File: src/rtl/booth_div.sv
`default_nettype none
// ============================================================================
// Module     : booth_div
// Description: Sequential signed restoring divider, one quotient bit per clock.
//              Produces truncated {remainder, quotient} with a divide-by-zero flag.
// Revision   : 1.0 - initial release
// ============================================================================
module booth_div #(
  parameter int WIDTH = 16
) (
  input  logic               clk,
  input  logic               rst,
  input  logic [WIDTH-1:0]   A,
  input  logic [WIDTH-1:0]   B,
  input  logic               parser_done,
  output logic [2*WIDTH-1:0] result,
  output logic               alu_done,
  output logic               div_by_zero
);

  localparam int CW = $clog2(WIDTH) + 1;
  localparam logic [CW-1:0] LAST_STEP = CW'(WIDTH - 1);

  typedef enum logic [1:0] {
    IDLE = 2'd0,
    ITER = 2'd1,
    FIX  = 2'd2,
    DONE = 2'd3
  } state_t;

  state_t             r_state;
  state_t             w_next;
  logic [CW-1:0]      r_cnt;
  logic [WIDTH-1:0]   r_q;
  logic [WIDTH-1:0]   r_b;
  logic [WIDTH:0]     r_r;
  logic               r_sa;
  logic               r_sb;
  logic [2*WIDTH-1:0] r_result;
  logic               r_dbz;

  logic               w_b_zero;
  logic [WIDTH-1:0]   w_abs_a;
  logic [WIDTH-1:0]   w_abs_b;
  logic [WIDTH+1:0]   w_shift;
  logic [WIDTH+1:0]   w_trial;
  logic [WIDTH-1:0]   w_quot;
  logic [WIDTH-1:0]   w_rem;

  // Magnitudes are unsigned, so the most negative operand maps to 2^(WIDTH-1).
  assign w_b_zero = (B == '0);
  assign w_abs_a  = A[WIDTH-1] ? -A : A;
  assign w_abs_b  = B[WIDTH-1] ? -B : B;
  assign w_shift  = {r_r, r_q[WIDTH-1]};
  assign w_trial  = w_shift - {2'b00, r_b};
  assign w_quot   = (r_sa ^ r_sb) ? -r_q : r_q;
  assign w_rem    = r_sa ? -r_r[WIDTH-1:0] : r_r[WIDTH-1:0];

  always_ff @(posedge clk) begin
    if (rst) r_state <= IDLE;
    else     r_state <= w_next;
  end

  always_comb begin
    w_next = r_state;
    if (parser_done) begin
      w_next = w_b_zero ? DONE : ITER;
    end else begin
      case (r_state)
        ITER:    if (r_cnt == LAST_STEP) w_next = FIX;
        FIX:     w_next = DONE;
        default: w_next = r_state;
      endcase
    end
  end

  always_ff @(posedge clk) begin
    if (rst) begin
      r_cnt    <= '0;
      r_q      <= '0;
      r_b      <= '0;
      r_r      <= '0;
      r_sa     <= 1'b0;
      r_sb     <= 1'b0;
      r_result <= '0;
      r_dbz    <= 1'b0;
    end else if (parser_done) begin
      r_q   <= w_abs_a;
      r_b   <= w_abs_b;
      r_sa  <= A[WIDTH-1];
      r_sb  <= B[WIDTH-1];
      r_r   <= '0;
      r_cnt <= '0;
      if (w_b_zero) begin
        r_result <= {A, {WIDTH{1'b1}}};
        r_dbz    <= 1'b1;
      end else begin
        r_dbz <= 1'b0;
      end
    end else begin
      case (r_state)
        ITER: begin
          r_cnt <= r_cnt + CW'(1);
          // A set sign bit means the trial subtraction went negative: restore.
          r_q   <= {r_q[WIDTH-2:0], ~w_trial[WIDTH+1]};
          r_r   <= w_trial[WIDTH+1] ? w_shift[WIDTH:0] : w_trial[WIDTH:0];
        end
        FIX:     r_result <= {w_rem, w_quot};
        default: r_result <= r_result;
      endcase
    end
  end

  assign result      = r_result;
  assign alu_done    = (r_state == DONE);
  assign div_by_zero = r_dbz;

endmodule
`default_nettype wire

File: config.mk
export PLATFORM = ihp-sg13g2
export DESIGN_NAME = booth_div
export DESIGN_NICKNAME = d
export VERILOG_FILES = /design/src/rtl/booth_div.sv
export SDC_FILE = /design/constraint.sdc
export NUM_CORES = 1
export LEC_CHECK = 0
export BUFFER_PORTS_ARGS = -buffer_cell sg13g2_buf_2
export CAP_MARGIN = 0
export CORE_ASPECT_RATIO = 0.8
export CORE_MARGIN = 25
export CORE_UTILIZATION = 61
export CTS_CLUSTER_DIAMETER = 30
export DETAILED_ROUTE_END_ITERATION = 7
export PLACE_DENSITY = 0.83
export SKIP_LAST_GASP = 1
export SLEW_MARGIN = 5
export SYNTH_ARGS = -nofsm -noshare
export SYNTH_HDL_FRONTEND = slang
export SYNTH_SLANG_ARGS = --single-unit
File: constraint.sdc
create_clock -name clk -period 2.3 [get_ports clk]
set_input_delay 0.115 -clock clk [delete_from_list [all_inputs] [get_ports clk]]
set_output_delay 0.115 -clock clk [all_outputs]
set_load 0.01 [all_outputs]
Word level (Yosys, flattened, before mapping)
Index checks and enable logic that the tools add are counted. Widths: inputs -> output; s select.

Register bits after elaboration: 91. Bits of input ports: 35. Output and inout bits: 34. Logic and storage cells: 45.

$add $sub $neg: 6. Equal/unequal tests: 6. Mux-type cells: 15. Bitwise operators: 2. Reductions and logical operators: 7.

Operators with widths (count): $mux 16 (6); $mux 32 (3); $neg 16->16 (4); $sub 18x16->18 (1); $mux 17 (1); $logic_not 16->1 (1); $mux 2 (3); $add 5x1->5 const B (1); $eq 5x4->1 const B (1); $eq 2x2->1 const B (2); $pmux 2 s2 (1); $reduce_and 2->1 (2); $reduce_bool 2->1 (2); $ne 3x3->1 const B (1); $reduce_bool 3->1 (1); $eq 2x1->1 const B (1); $ne 2x1->1 const B (1); $reduce_or 2->1 (1); $mux 1 (1); $not 1->1 (1); $xor 1x1->1 (1).

Longest topological paths before layout
Gate-level depths: netlist of run 1.

Word-level depth: 4. Gate-level depth with buffers: 13. Gate-level depth less buffers: 10.

Worst setup path before layout of run 1
Ideal clock, no wire load.

Path type: register to register. From: reg r_q[15]. To: reg r_r[11]. Library setup time: 0.121 ns. Arrival: 1.832 ns. Data required time: 2.179 ns. Slack: 0.347 ns. Cell stages (with the launch flop): 13. Path buffers: 2. Clock period less this slack: 1.953 ns. Cell sequence: dfrbpq_1 -> buf_8 -> nand2b_1 -> a221oi_1 -> or4_2 -> nand3_1 -> a221oi_1 -> nor4_2 -> nor3_2 -> xnor2_1 -> buf_8 -> and4_1 -> nor3_2.

Word-level cells in the longest chain between the ends: 2.

RTL lines: from (decl) (line 34) `logic [WIDTH-1:0] r_q;`; from (signal assigned) (line 88) `r_q <= w_abs_a;`; from (signal assigned) (line 105) `r_q <= {r_q[WIDTH-2:0], ~w_trial[WIDTH+1]};`; $sub 18x16->18 (line 55) `assign w_trial = w_shift - {2'b00, r_b};`; $mux 17 (line 106) `r_r <= w_trial[WIDTH+1] ? w_shift[WIDTH:0] : w_trial[WIDTH:0];`; to (signal assigned) (line 106); to (decl) (line 36) `logic [WIDTH:0] r_r;`.

No other way between the ends. A chain may end at the register's enable or synchronous reset.

Worst setup path in the final report of run 1
From: reg r_b[0]. To: reg r_r[12].

Word-level cells in the longest chain between the ends: 2.

RTL lines: from (decl) (line 35) `logic [WIDTH-1:0] r_b;`; from (signal assigned) (line 89) `r_b <= w_abs_b;`; $sub 18x16->18 (line 55); $mux 17 (line 106).

No other way between the ends.

==> results.toml, run 1 <==
[clock_tree]
h-tree-depth = 4
path_clk_slew_ns = 0.03
cts_root_buf = "buf_8"
tritoncts = "done"
cts_buffers = 17
clockBufferDepth = 2
cts_sinks = 91
clock_latency_ns = 0.31

[worst_setup_path]
cp-end-kind = "flip-flop"
required_ns = 2.47
path_cells = "nand3b_1 -> a21oi_2 -> or4_2 -> nand3_1 -> a221oi_1 -> nor4_2 -> nor3_2 -> xnor2_1 -> buf_8 -> buf_2 -> and4_1 -> nor3_2"
crit_path_max_fanout = 8
critPathMaxStageDelay_ns = 0.26
cp-start-kind = "flip-flop"
crit_type = "reg2reg"
cpMostUsedCell = "nor3_2"
cpMaxStageDelayCell = "dfrbpq_1"
arrival_ns = 2.28

[layout]
final_nets = 1059
antennaDiodeCount = 0
area_delta_synth_final_pct = 17.7
drive_gt1_share_pct = 11.0

[synthesis]
avgSynthCellArea_um2 = 13.8
synth_top_area_share_pct = 38.4
ys_seq_area_share_pct = 38.4
ys_top_cells_by_area = "dfrbpq_1 (38%), nand2_1 (6.4%), xnor2_1 (6.1%)"
ys_seq_elements = 91
synth_top_area_cell = "dfrbpq_1"
synth_ff_type = "dfrbpq_1"
synth_area_um2 = 11600
synthCells = 839
yosys_warnings = 1
yosysUniqueCellTypes = 34

[die]
die_h_um = 173
core_um2 = 18600
dieArea_um2 = 35400
placementRows = 32
top_level_ports = 69
taps = 0
start_util_pct = 62.5
die_x_um = 204

[timing]
fin_crit_ns = 2.11
drv_fanout = 1
relSlewSlack_pct = 85.0
report.final.slew_viol_count = 0
rsz0062_at_grt = "no"
fin_setup_tns_ns = 0
worst_slew_pin_slew_ns = 0.376
skew_ns = 0.0217
final_hold_viol_count = 0
setup_viol = 0
fmax_ghz = 0.474
fin_crit_sh_pct = 91.7
fin_ws_ns = 0.190

[drt]
vias = 5966
drt_iter0_markers = 322
drc = 0
wl_per_cell_um = 22.5
finalWirelength_um = 23100
ant_nets = 0
via_per_inst = 5.81
dr.pass1.iters = 4

[placement]
numPortBuffers = 68
dp_slack_ns = 0.0397
dp_hpwl_um = 18100
routabilityCongestion = 0.530

[grt]
grt_pass1_vias = 5962
grtUsageTotal_pct = 8.76
grt_max_degree = 17
grt_overflow = 0
antenna_found_initial = 0
grt_pass1_wl_um = 37000

[min_path]
hp-class = "in2reg"

[power]
power_density_nw_per_um2 = 327
leakagePower_nw = 376
vdd_drop_max_v = 0.0122

[flow_run]
cap_viol_max_count = 0

[outcome]
violations = "max-fanout violations"
outcome = "finished with violations"
## repair_timing
item	4_1_cts	5_1_grt
hold buffers	1	0
hold endpoints to repair	3	0
resized for setup	0	1
setup buffers	0	1
setup endpoints to repair	0	6
## sequential cells by signal, summed over array words and instances (netlist names)
| name | flops |
|---|---|
| result | 32 |
| r_r | 17 |
| r_sa | 1 |
| r_state | 2 |
| r_sb | 1 |
| div_by_zero | 1 |
| r_cnt | 5 |
| r_q | 16 |
| r_b | 16 |
## final cells by class
cell class / count / area (um2)
clock buffers: 17 / 749
repair buffers: 149 / 1240
fillers: 911 / 4920
inverters: 44 / 240
clock inverters: 5 / 27.2
tie cells: 91 / 660
flip-flops and latches: 91 / 4460
multi-input cells: 630 / 6290
## critical path, delay by kind of cell (launching register included)
family | cells | cell delay [ns]
buffers and inverters | 2 | 0.25
flip-flops | 1 | 0.26
AND/OR/NAND/NOR | 7 | 0.97
XOR/XNOR | 1 | 0.14
AO/OA/AOI/OAI | 2 | 0.37
## logic make-up (layout without fill, tap and decap cells)
logic type | count (synthesis) | in the layout | synth area share, %
AO/OA/AOI/OAI | 188 | 188 | 16.0
XOR/XNOR | 77 | 77 | 9.63
buffers and inverters | 117 | 215 | 7.47
flip-flops | 91 | 91 | 38.4
multiplexers | 4 | 4 | 0.625
other | 1 | 91 | 0.0625
AND/OR/NAND/NOR | 361 | 361 | 27.8
## routing by layer
layer   vias up  share of wire (%)  GRT usage, %  wire (um)
Metal2     2654                 50          20.8      11600
Metal4        4                3.1        0.0245        725
Metal3      131                 47          14.8      10800
Metal5        -              0.013             0          3
Metal1     3177                  -             -          -
## cells in the final DEF (no fill, tap or decap), drive strengths merged
cell type	n
dlygate4sd3	1
tiehi	91
o21ai	76
nand4	4
and4	14
nand2b	26
or2	7
mux2	4
buf	165
and3	2
nand3	15
a221oi	22
a21oi	80
inv	49
nor2	94
nor4	9
xnor2	49
nor3	52
nand3b	1
a21o	4
nand2	102
nor2b	17
and2	7
dfrbpq	91
a22oi	6
or3	4
or4	7
xor2	28
## synthesized netlist by cell type, types with 4 or more instances
library cell    n
or3_1           4
a22oi_1         6
and4_1         14
xnor2_1        49
mux2_1          4
nand3_1        15
buf_1          60
nor4_1          6
a221oi_1       22
xor2_1         28
and2_1          7
nor2_1         94
a21o_1          4
nor3_1         37
inv_1          44
nor3_2         15
or4_1           5
nand2b_1       26
a21oi_1        78
dfrbpq_1       91
buf_8           4
nand4_1         4
nor2b_1        17
or2_1           7
nand2_1       102
buf_2           6
o21ai_1        76
## worst paths after layout
| check | start | end | slack [ns] | cells after the start |
|---|---|---|---|---|
| hold reg to reg | result[20] | result[20] | 0.29 | 2 |
| setup / recovery | r_b[0] | r_r[12] | 0.19 | 12 |
| hold / removal | B[0] | r_b[0] | 0.03 | 3 |
| setup reg to reg | r_b[0] | r_r[12] | 0.19 | 12 |
## stage by stage
step	total power, W	area [um2]	hold WS [ns]	util, %	instances
floorplan	0.00277	12300	0.225	-	929
finish	0.00447	13700	0.0302	73.5	1027
global route	0.00464	13700	0.0000863	73.5	1027
global placement	0.00292	12900	0.284	69.2	1003
detailed placement	0.00293	12900	0.286	69.2	1003
CTS	0.00448	13600	0.0141	73.5	1026
## power breakdown
group,switching (W),total (W),internal [W]
Clock,0.000493,0.00154,0.00105
Combinational,0.000388,0.000649,0.000260
Sequential,0.0000514,0.00228,0.00223
Note: power is estimated with default switching activity, not from simulation.
==> inputs of run 2 (changes only) <==
ABC_AREA = 0   (was unset)
CORE_UTILIZATION = 37   (was 61)
PLACE_DENSITY = unset   (was 0.83)
==> run 2 against run 1 <==
Compared with the run above:
- the flow still finishes with violations (max-fanout violations)
- sequential cell count did not move
- critical path type unchanged
- largest cell class unchanged
- combinational power barely moved
- worst hold slack improved by 0.0012 ns
- non-clock buffer count rose by 2
- wire length rose by 5.7%
- largest power group unchanged
- final cell count rose by 0.19%
- critical path depth rose by 1
- sequential share of layout area barely moved
- via count fell by 2.1%
- first-iteration DRC count fell by 19%
- clock power barely moved
==> results.toml, run 2 (synthesis gave the netlist of run 1 again) <==
[placement]
routabilityCongestion = 0.515
dp_hpwl_um = 19700
numPortBuffers = 68
placed_cell_area_um2 = 12900

[drt]
wl_metal3_um = 12000
metal4_length_um = 258
drc = 0
drt_iter0_markers = 260
vias = 5842
finalWirelength_um = 24400
metal2_length_um = 12200
ant_nets = 0
dr.pass1.iters = 4
wl_per_cell_um = 23.8
via_per_inst = 5.68

[die]
top_level_ports = 69
start_util_pct = 38.0
placementRows = 41
core_um2 = 30600
dieArea_um2 = 51700
die_h_um = 208
die_x_um = 248
taps = 0

[grt]
grtUsageTotal_pct = 6.35
grt_max_degree = 17
antenna_found_initial = 0
grtUsagemetal4_pct = 0
gr-max-usage-layer = "Metal2"
grt_pass1_wl_um = 38100
use_metal3_pct = 11.5
grt_use_metal2_pct = 14.1
grt_pass1_vias = 6035
grt_overflow = 0

[layout]
mostFrequentLayoutCells = "nand2_1 (102), nor2_1 (94), dfrbpq_1 (91), tiehi (91), a21oi_1 (78)"
finish.utilization_pct = 44.7
largest_reg_flops = 32
final_nets = 1061
stdcell_area_um2 = 13700
fillers = 1931
final-seq-area_um2 = 4460
antennaDiodeCount = 0
area_delta_synth_final_pct = 17.8
mostFrequentLayoutCell = "nand2_1"
drive_gt1_share_pct = 11.2
multi_input_area_um2 = 6280

[timing]
report.final.slew_viol_count = 0
final_hold_viol_count = 0
fin_crit_ns = 2.11
fin_setup_tns_ns = 0
fmax_ghz = 0.474
fin_crit_sh_pct = 91.7
skew_ns = 0.0172
drv_fanout = 1
rsz0062_at_grt = "no"
worst_slew_pin_slew_ns = 0.373
setup_viol = 0
relSlewSlack_pct = 85.1

[clock_tree]
clock_latency_ns = 0.31
tritoncts = "done"
clockBufferDepth = 2
cts_root_buf = "buf_8"
postCtsHoldBufs = 0
cts_resized = 0
path_clk_slew_ns = 0.03
h-tree-depth = 4
cts_sinks = 91
cts_buffers = 17
cts_setup_buffers = 0

[flow_run]
cap_viol_max_count = 0

[power]
leakagePower_nw = 1100
vdd_drop_max_v = 0.0104
power_density_nw_per_um2 = 329

[worst_setup_path]
crit_type = "reg2reg"
cp-end-kind = "flip-flop"
cpMaxStageDelayCell = "a221oi_1"
path_cells = "nand2b_1 -> a221oi_1 -> or4_2 -> nand3_1 -> buf_4 -> a221oi_1 -> nor4_2 -> nor3_2 -> xnor2_1 -> buf_8 -> buf_4 -> and4_1 -> nor3_2"
cp-start-kind = "flip-flop"
critPathMaxStageDelay_ns = 0.25
required_ns = 2.48
crit_path_max_fanout = 8
arrival_ns = 2.29

[outcome]
violations = "max-fanout violations"
outcome = "finished with violations"

[min_path]
hp-class = "in2reg"
==> run 2: cell types whose count changed in the layout (fill, tap and decap cells not counted) <==
| cell | delta |
|---|---|
| buf_2 | +1 |
| buf_4 | +2 |
| dlygate4sd3_1 | -1 |
| nor3_1 | +1 |
| nor3_2 | -1 |
==> run 2: path summary, 6_finish.rpt <==
check | slack, ns | start | endpoint | depth (start not counted)
min reg2reg | 0.30 | result[20] | result[20] | 2
max | 0.19 | r_b[0] | r_r[10] | 13
min | 0.03 | rst | r_state[0] | 2
max reg2reg | 0.19 | r_b[0] | r_r[10] | 13
==> run 2: final cells by class <==
type	instances	area share [%]
multi-input cells	630	45.9
flip-flops and latches	91	32.6
repair buffers	151	9.25
clock buffers	17	5.48
tie cells	91	4.83
inverters	44	1.75
clock inverters	5	0.199
==> run 2: power by group <==
group          total, W  switching (W)  internal (W)
combinational  0.000651       0.000386      0.000264
sequential      0.00228      0.0000514       0.00223
clock           0.00156       0.000515       0.00105
==> run 2: per-layer routing <==
layer	part of all wire [%]	up-vias
Metal1	-	3185
Metal2	50	2600
Metal3	49	55
Metal4	1.1	2
Metal5	0.025	-
==> run 2: critical path: cells and delay by family (launching register included) <==
family	cells	cell delay, ns
XOR/XNOR	1	0.17
buffers and inverters	3	0.34
flip-flops	1	0.23
AND/OR/NAND/NOR	7	0.80
AO/OA/AOI/OAI	2	0.44
==> run 2: through the flow <==
step | hold WS, ns | instances | total power [W] | setup slack (ns)
finish | 0.0314 | 1029 | 0.00450 | 0.192
global route | 0.0260 | 1029 | 0.00467 | 0.00920
CTS | 0.00851 | 1027 | 0.00452 | 0.119
detailed placement | 0.288 | 1005 | 0.00294 | 0.0296
global placement | 0.289 | 1005 | 0.00293 | 0.0872
floorplan | 0.225 | 929 | 0.00277 | 0.347
==> inputs of run 3 (changes only) <==
CORE_MARGIN = unset   (was 25)
==> run 3 against run 2 <==
Compared with the run above:
- the flow still finishes with violations (max-fanout violations)
- register-to-register slack hardly changed
- wire length is 4.5% lower
- power is 0.49% lower
- critical endpoint is now r_r[2]
==> results.toml, run 3 (synthesis gave the netlist of run 1 again) <==
[worst_setup_path]
arrival_ns = 2.30
path_delay_family = "simple AND/OR/NAND/NOR gates"
required_ns = 2.49
cpMaxStageDelayCell = "dfrbpq_1"
cp-end-kind = "flip-flop"
critPathBufInv = 3
path_cells = "inv_1 -> nor4_2 -> nor3_1 -> o21ai_1 -> a221oi_1 -> nor4_2 -> nor3_2 -> xnor2_1 -> buf_1 -> buf_2 -> and4_1 -> nor3_2"
critPathMaxStageDelay_ns = 0.26
crit_path_max_fanout = 8
cp-start-kind = "flip-flop"
crit_type = "reg2reg"

[power]
vdd_drop_max_v = 0.00627
design_power_total_w = 0.00448
power_density_nw_per_um2 = 327
leakagePower_nw = 1120

[die]
taps = 0
core_um2 = 30600
dieArea_um2 = 45100
start_util_pct = 37.9
die_h_um = 193
placementRows = 41
top_level_ports = 69
die_x_um = 233

[layout]
mostFrequentLayoutCell = "nand2_1"
final_nets = 1066
mostFrequentLayoutCells = "nand2_1 (102), nor2_1 (94), dfrbpq_1 (91), tiehi (91), buf_1 (82)"
fillers = 1902
antennaDiodeCount = 0
stdcell_area_um2 = 13700
drive_gt1_share_pct = 10.8
largest_reg_flops = 32
fin_cells = 1034
area_delta_synth_final_pct = 17.9

[timing]
skew_ns = 0.00619
setup_viol = 0
rsz0062_at_grt = "no"
final_hold_viol_count = 0
fmax_ghz = 0.472
fin_setup_tns_ns = 0
fin_crit_sh_pct = 92.1
relSlewSlack_pct = 83.2
worst_slew_pin_slew_ns = 0.421
fin_ws_ns = 0.181
drv_fanout = 1
fin_crit_ns = 2.12
report.final.slew_viol_count = 0

[drt]
drc = 0
ant_nets = 0
dr.pass1.iters = 4
vias = 5807
drt_iter0_markers = 254
via_per_inst = 5.62
wl_per_cell_um = 22.6
finalWirelength_um = 23300

[grt]
grt_max_degree = 17
grt_pass1_wl_um = 37500
grtUsageTotal_pct = 7.10
antenna_found_initial = 0
grt_overflow = 0
grt_pass1_vias = 5941

[clock_tree]
cts_buffers = 17
path_clk_slew_ns = 0.03
tritoncts = "done"
cts_resized = 0
clock_latency_ns = 0.30
clockBufferDepth = 2
cts_root_buf = "buf_8"
cts_sinks = 91
h-tree-depth = 4

[placement]
numPortBuffers = 68
dp_slack_ns = 0.0594
routabilityCongestion = 0.485
dp_hpwl_um = 18900
placed_cells = 1008
placed_cell_area_um2 = 12900

[min_path]
hp-class = "in2reg"

[outcome]
outcome = "finished with violations"
violations = "max-fanout violations"

[flow_run]
cap_viol_max_count = 0
-- run 3: changes by cell type in the layout (fill, tap and decap cells not counted) --
cell,change
buf_8,-1
buf_4,-2
buf_1,+7
dlygate4sd3_1,+1
-- run 3: final timing paths --
| kind | startpoint | end | slack [ns] | cells past startpoint |
|---|---|---|---|---|
| worst min-delay path | A[0] | r_q[0] | 0.04 | 3 |
| worst min register to register | r_cnt[4] | r_cnt[4] | 0.30 | 2 |
| worst max register to register | r_r[6] | r_r[2] | 0.18 | 12 |
| worst max-delay path | r_r[6] | r_r[2] | 0.18 | 12 |
-- run 3: metal layers --
metal / up-vias / wire length, um / GRT usage (%)
Metal5: - / 0 / 0
Metal1: 3206 / - / -
Metal3: 49 / 11400 / 12.6
Metal4: 0 / 352 / 0.0298
Metal2: 2552 / 11600 / 16.1
-- run 3: what timing repair did --
action,in CTS,in global routing
setup buffers,0,3
endpoints found under the setup margin,0,11
hold buffers,1,0
endpoints found under the hold margin,1,0
-- run 3: layout make-up --
| class | instances | area [um2] | area share (%) |
|---|---|---|---|
| Timing Repair Buffer | 156 | 1280 | 9.34 |
| Tie cell | 91 | 660 | 4.82 |
| Clock buffer | 17 | 749 | 5.47 |
| Sequential cell | 91 | 4460 | 32.6 |
| Multi-Input combinational cell | 630 | 6280 | 45.9 |
| Inverter | 44 | 240 | 1.75 |
| Clock inverter | 5 | 27.2 | 0.199 |
-- run 3: metrics by stage --
| stage | hold slack (ns) | utilization (%) |
|---|---|---|
| detailed placement | 0.293 | 42.0 |
| floorplan | 0.225 | - |
| CTS | 0.00945 | 44.6 |
| finish | 0.0408 | 44.7 |
| global placement | 0.289 | 42.0 |
| global route | 0.0350 | 44.7 |
-- run 3: tightest hold or removal path, cell delays in order --
cell and delay, ns:
buf_2 0.08, nor2_1 0.07, nor3_2 0.04
-- run 3: power breakdown --
part           internal, W  switching, W
clock network      0.00105      0.000507
logic             0.000255      0.000386
registers          0.00223     0.0000473
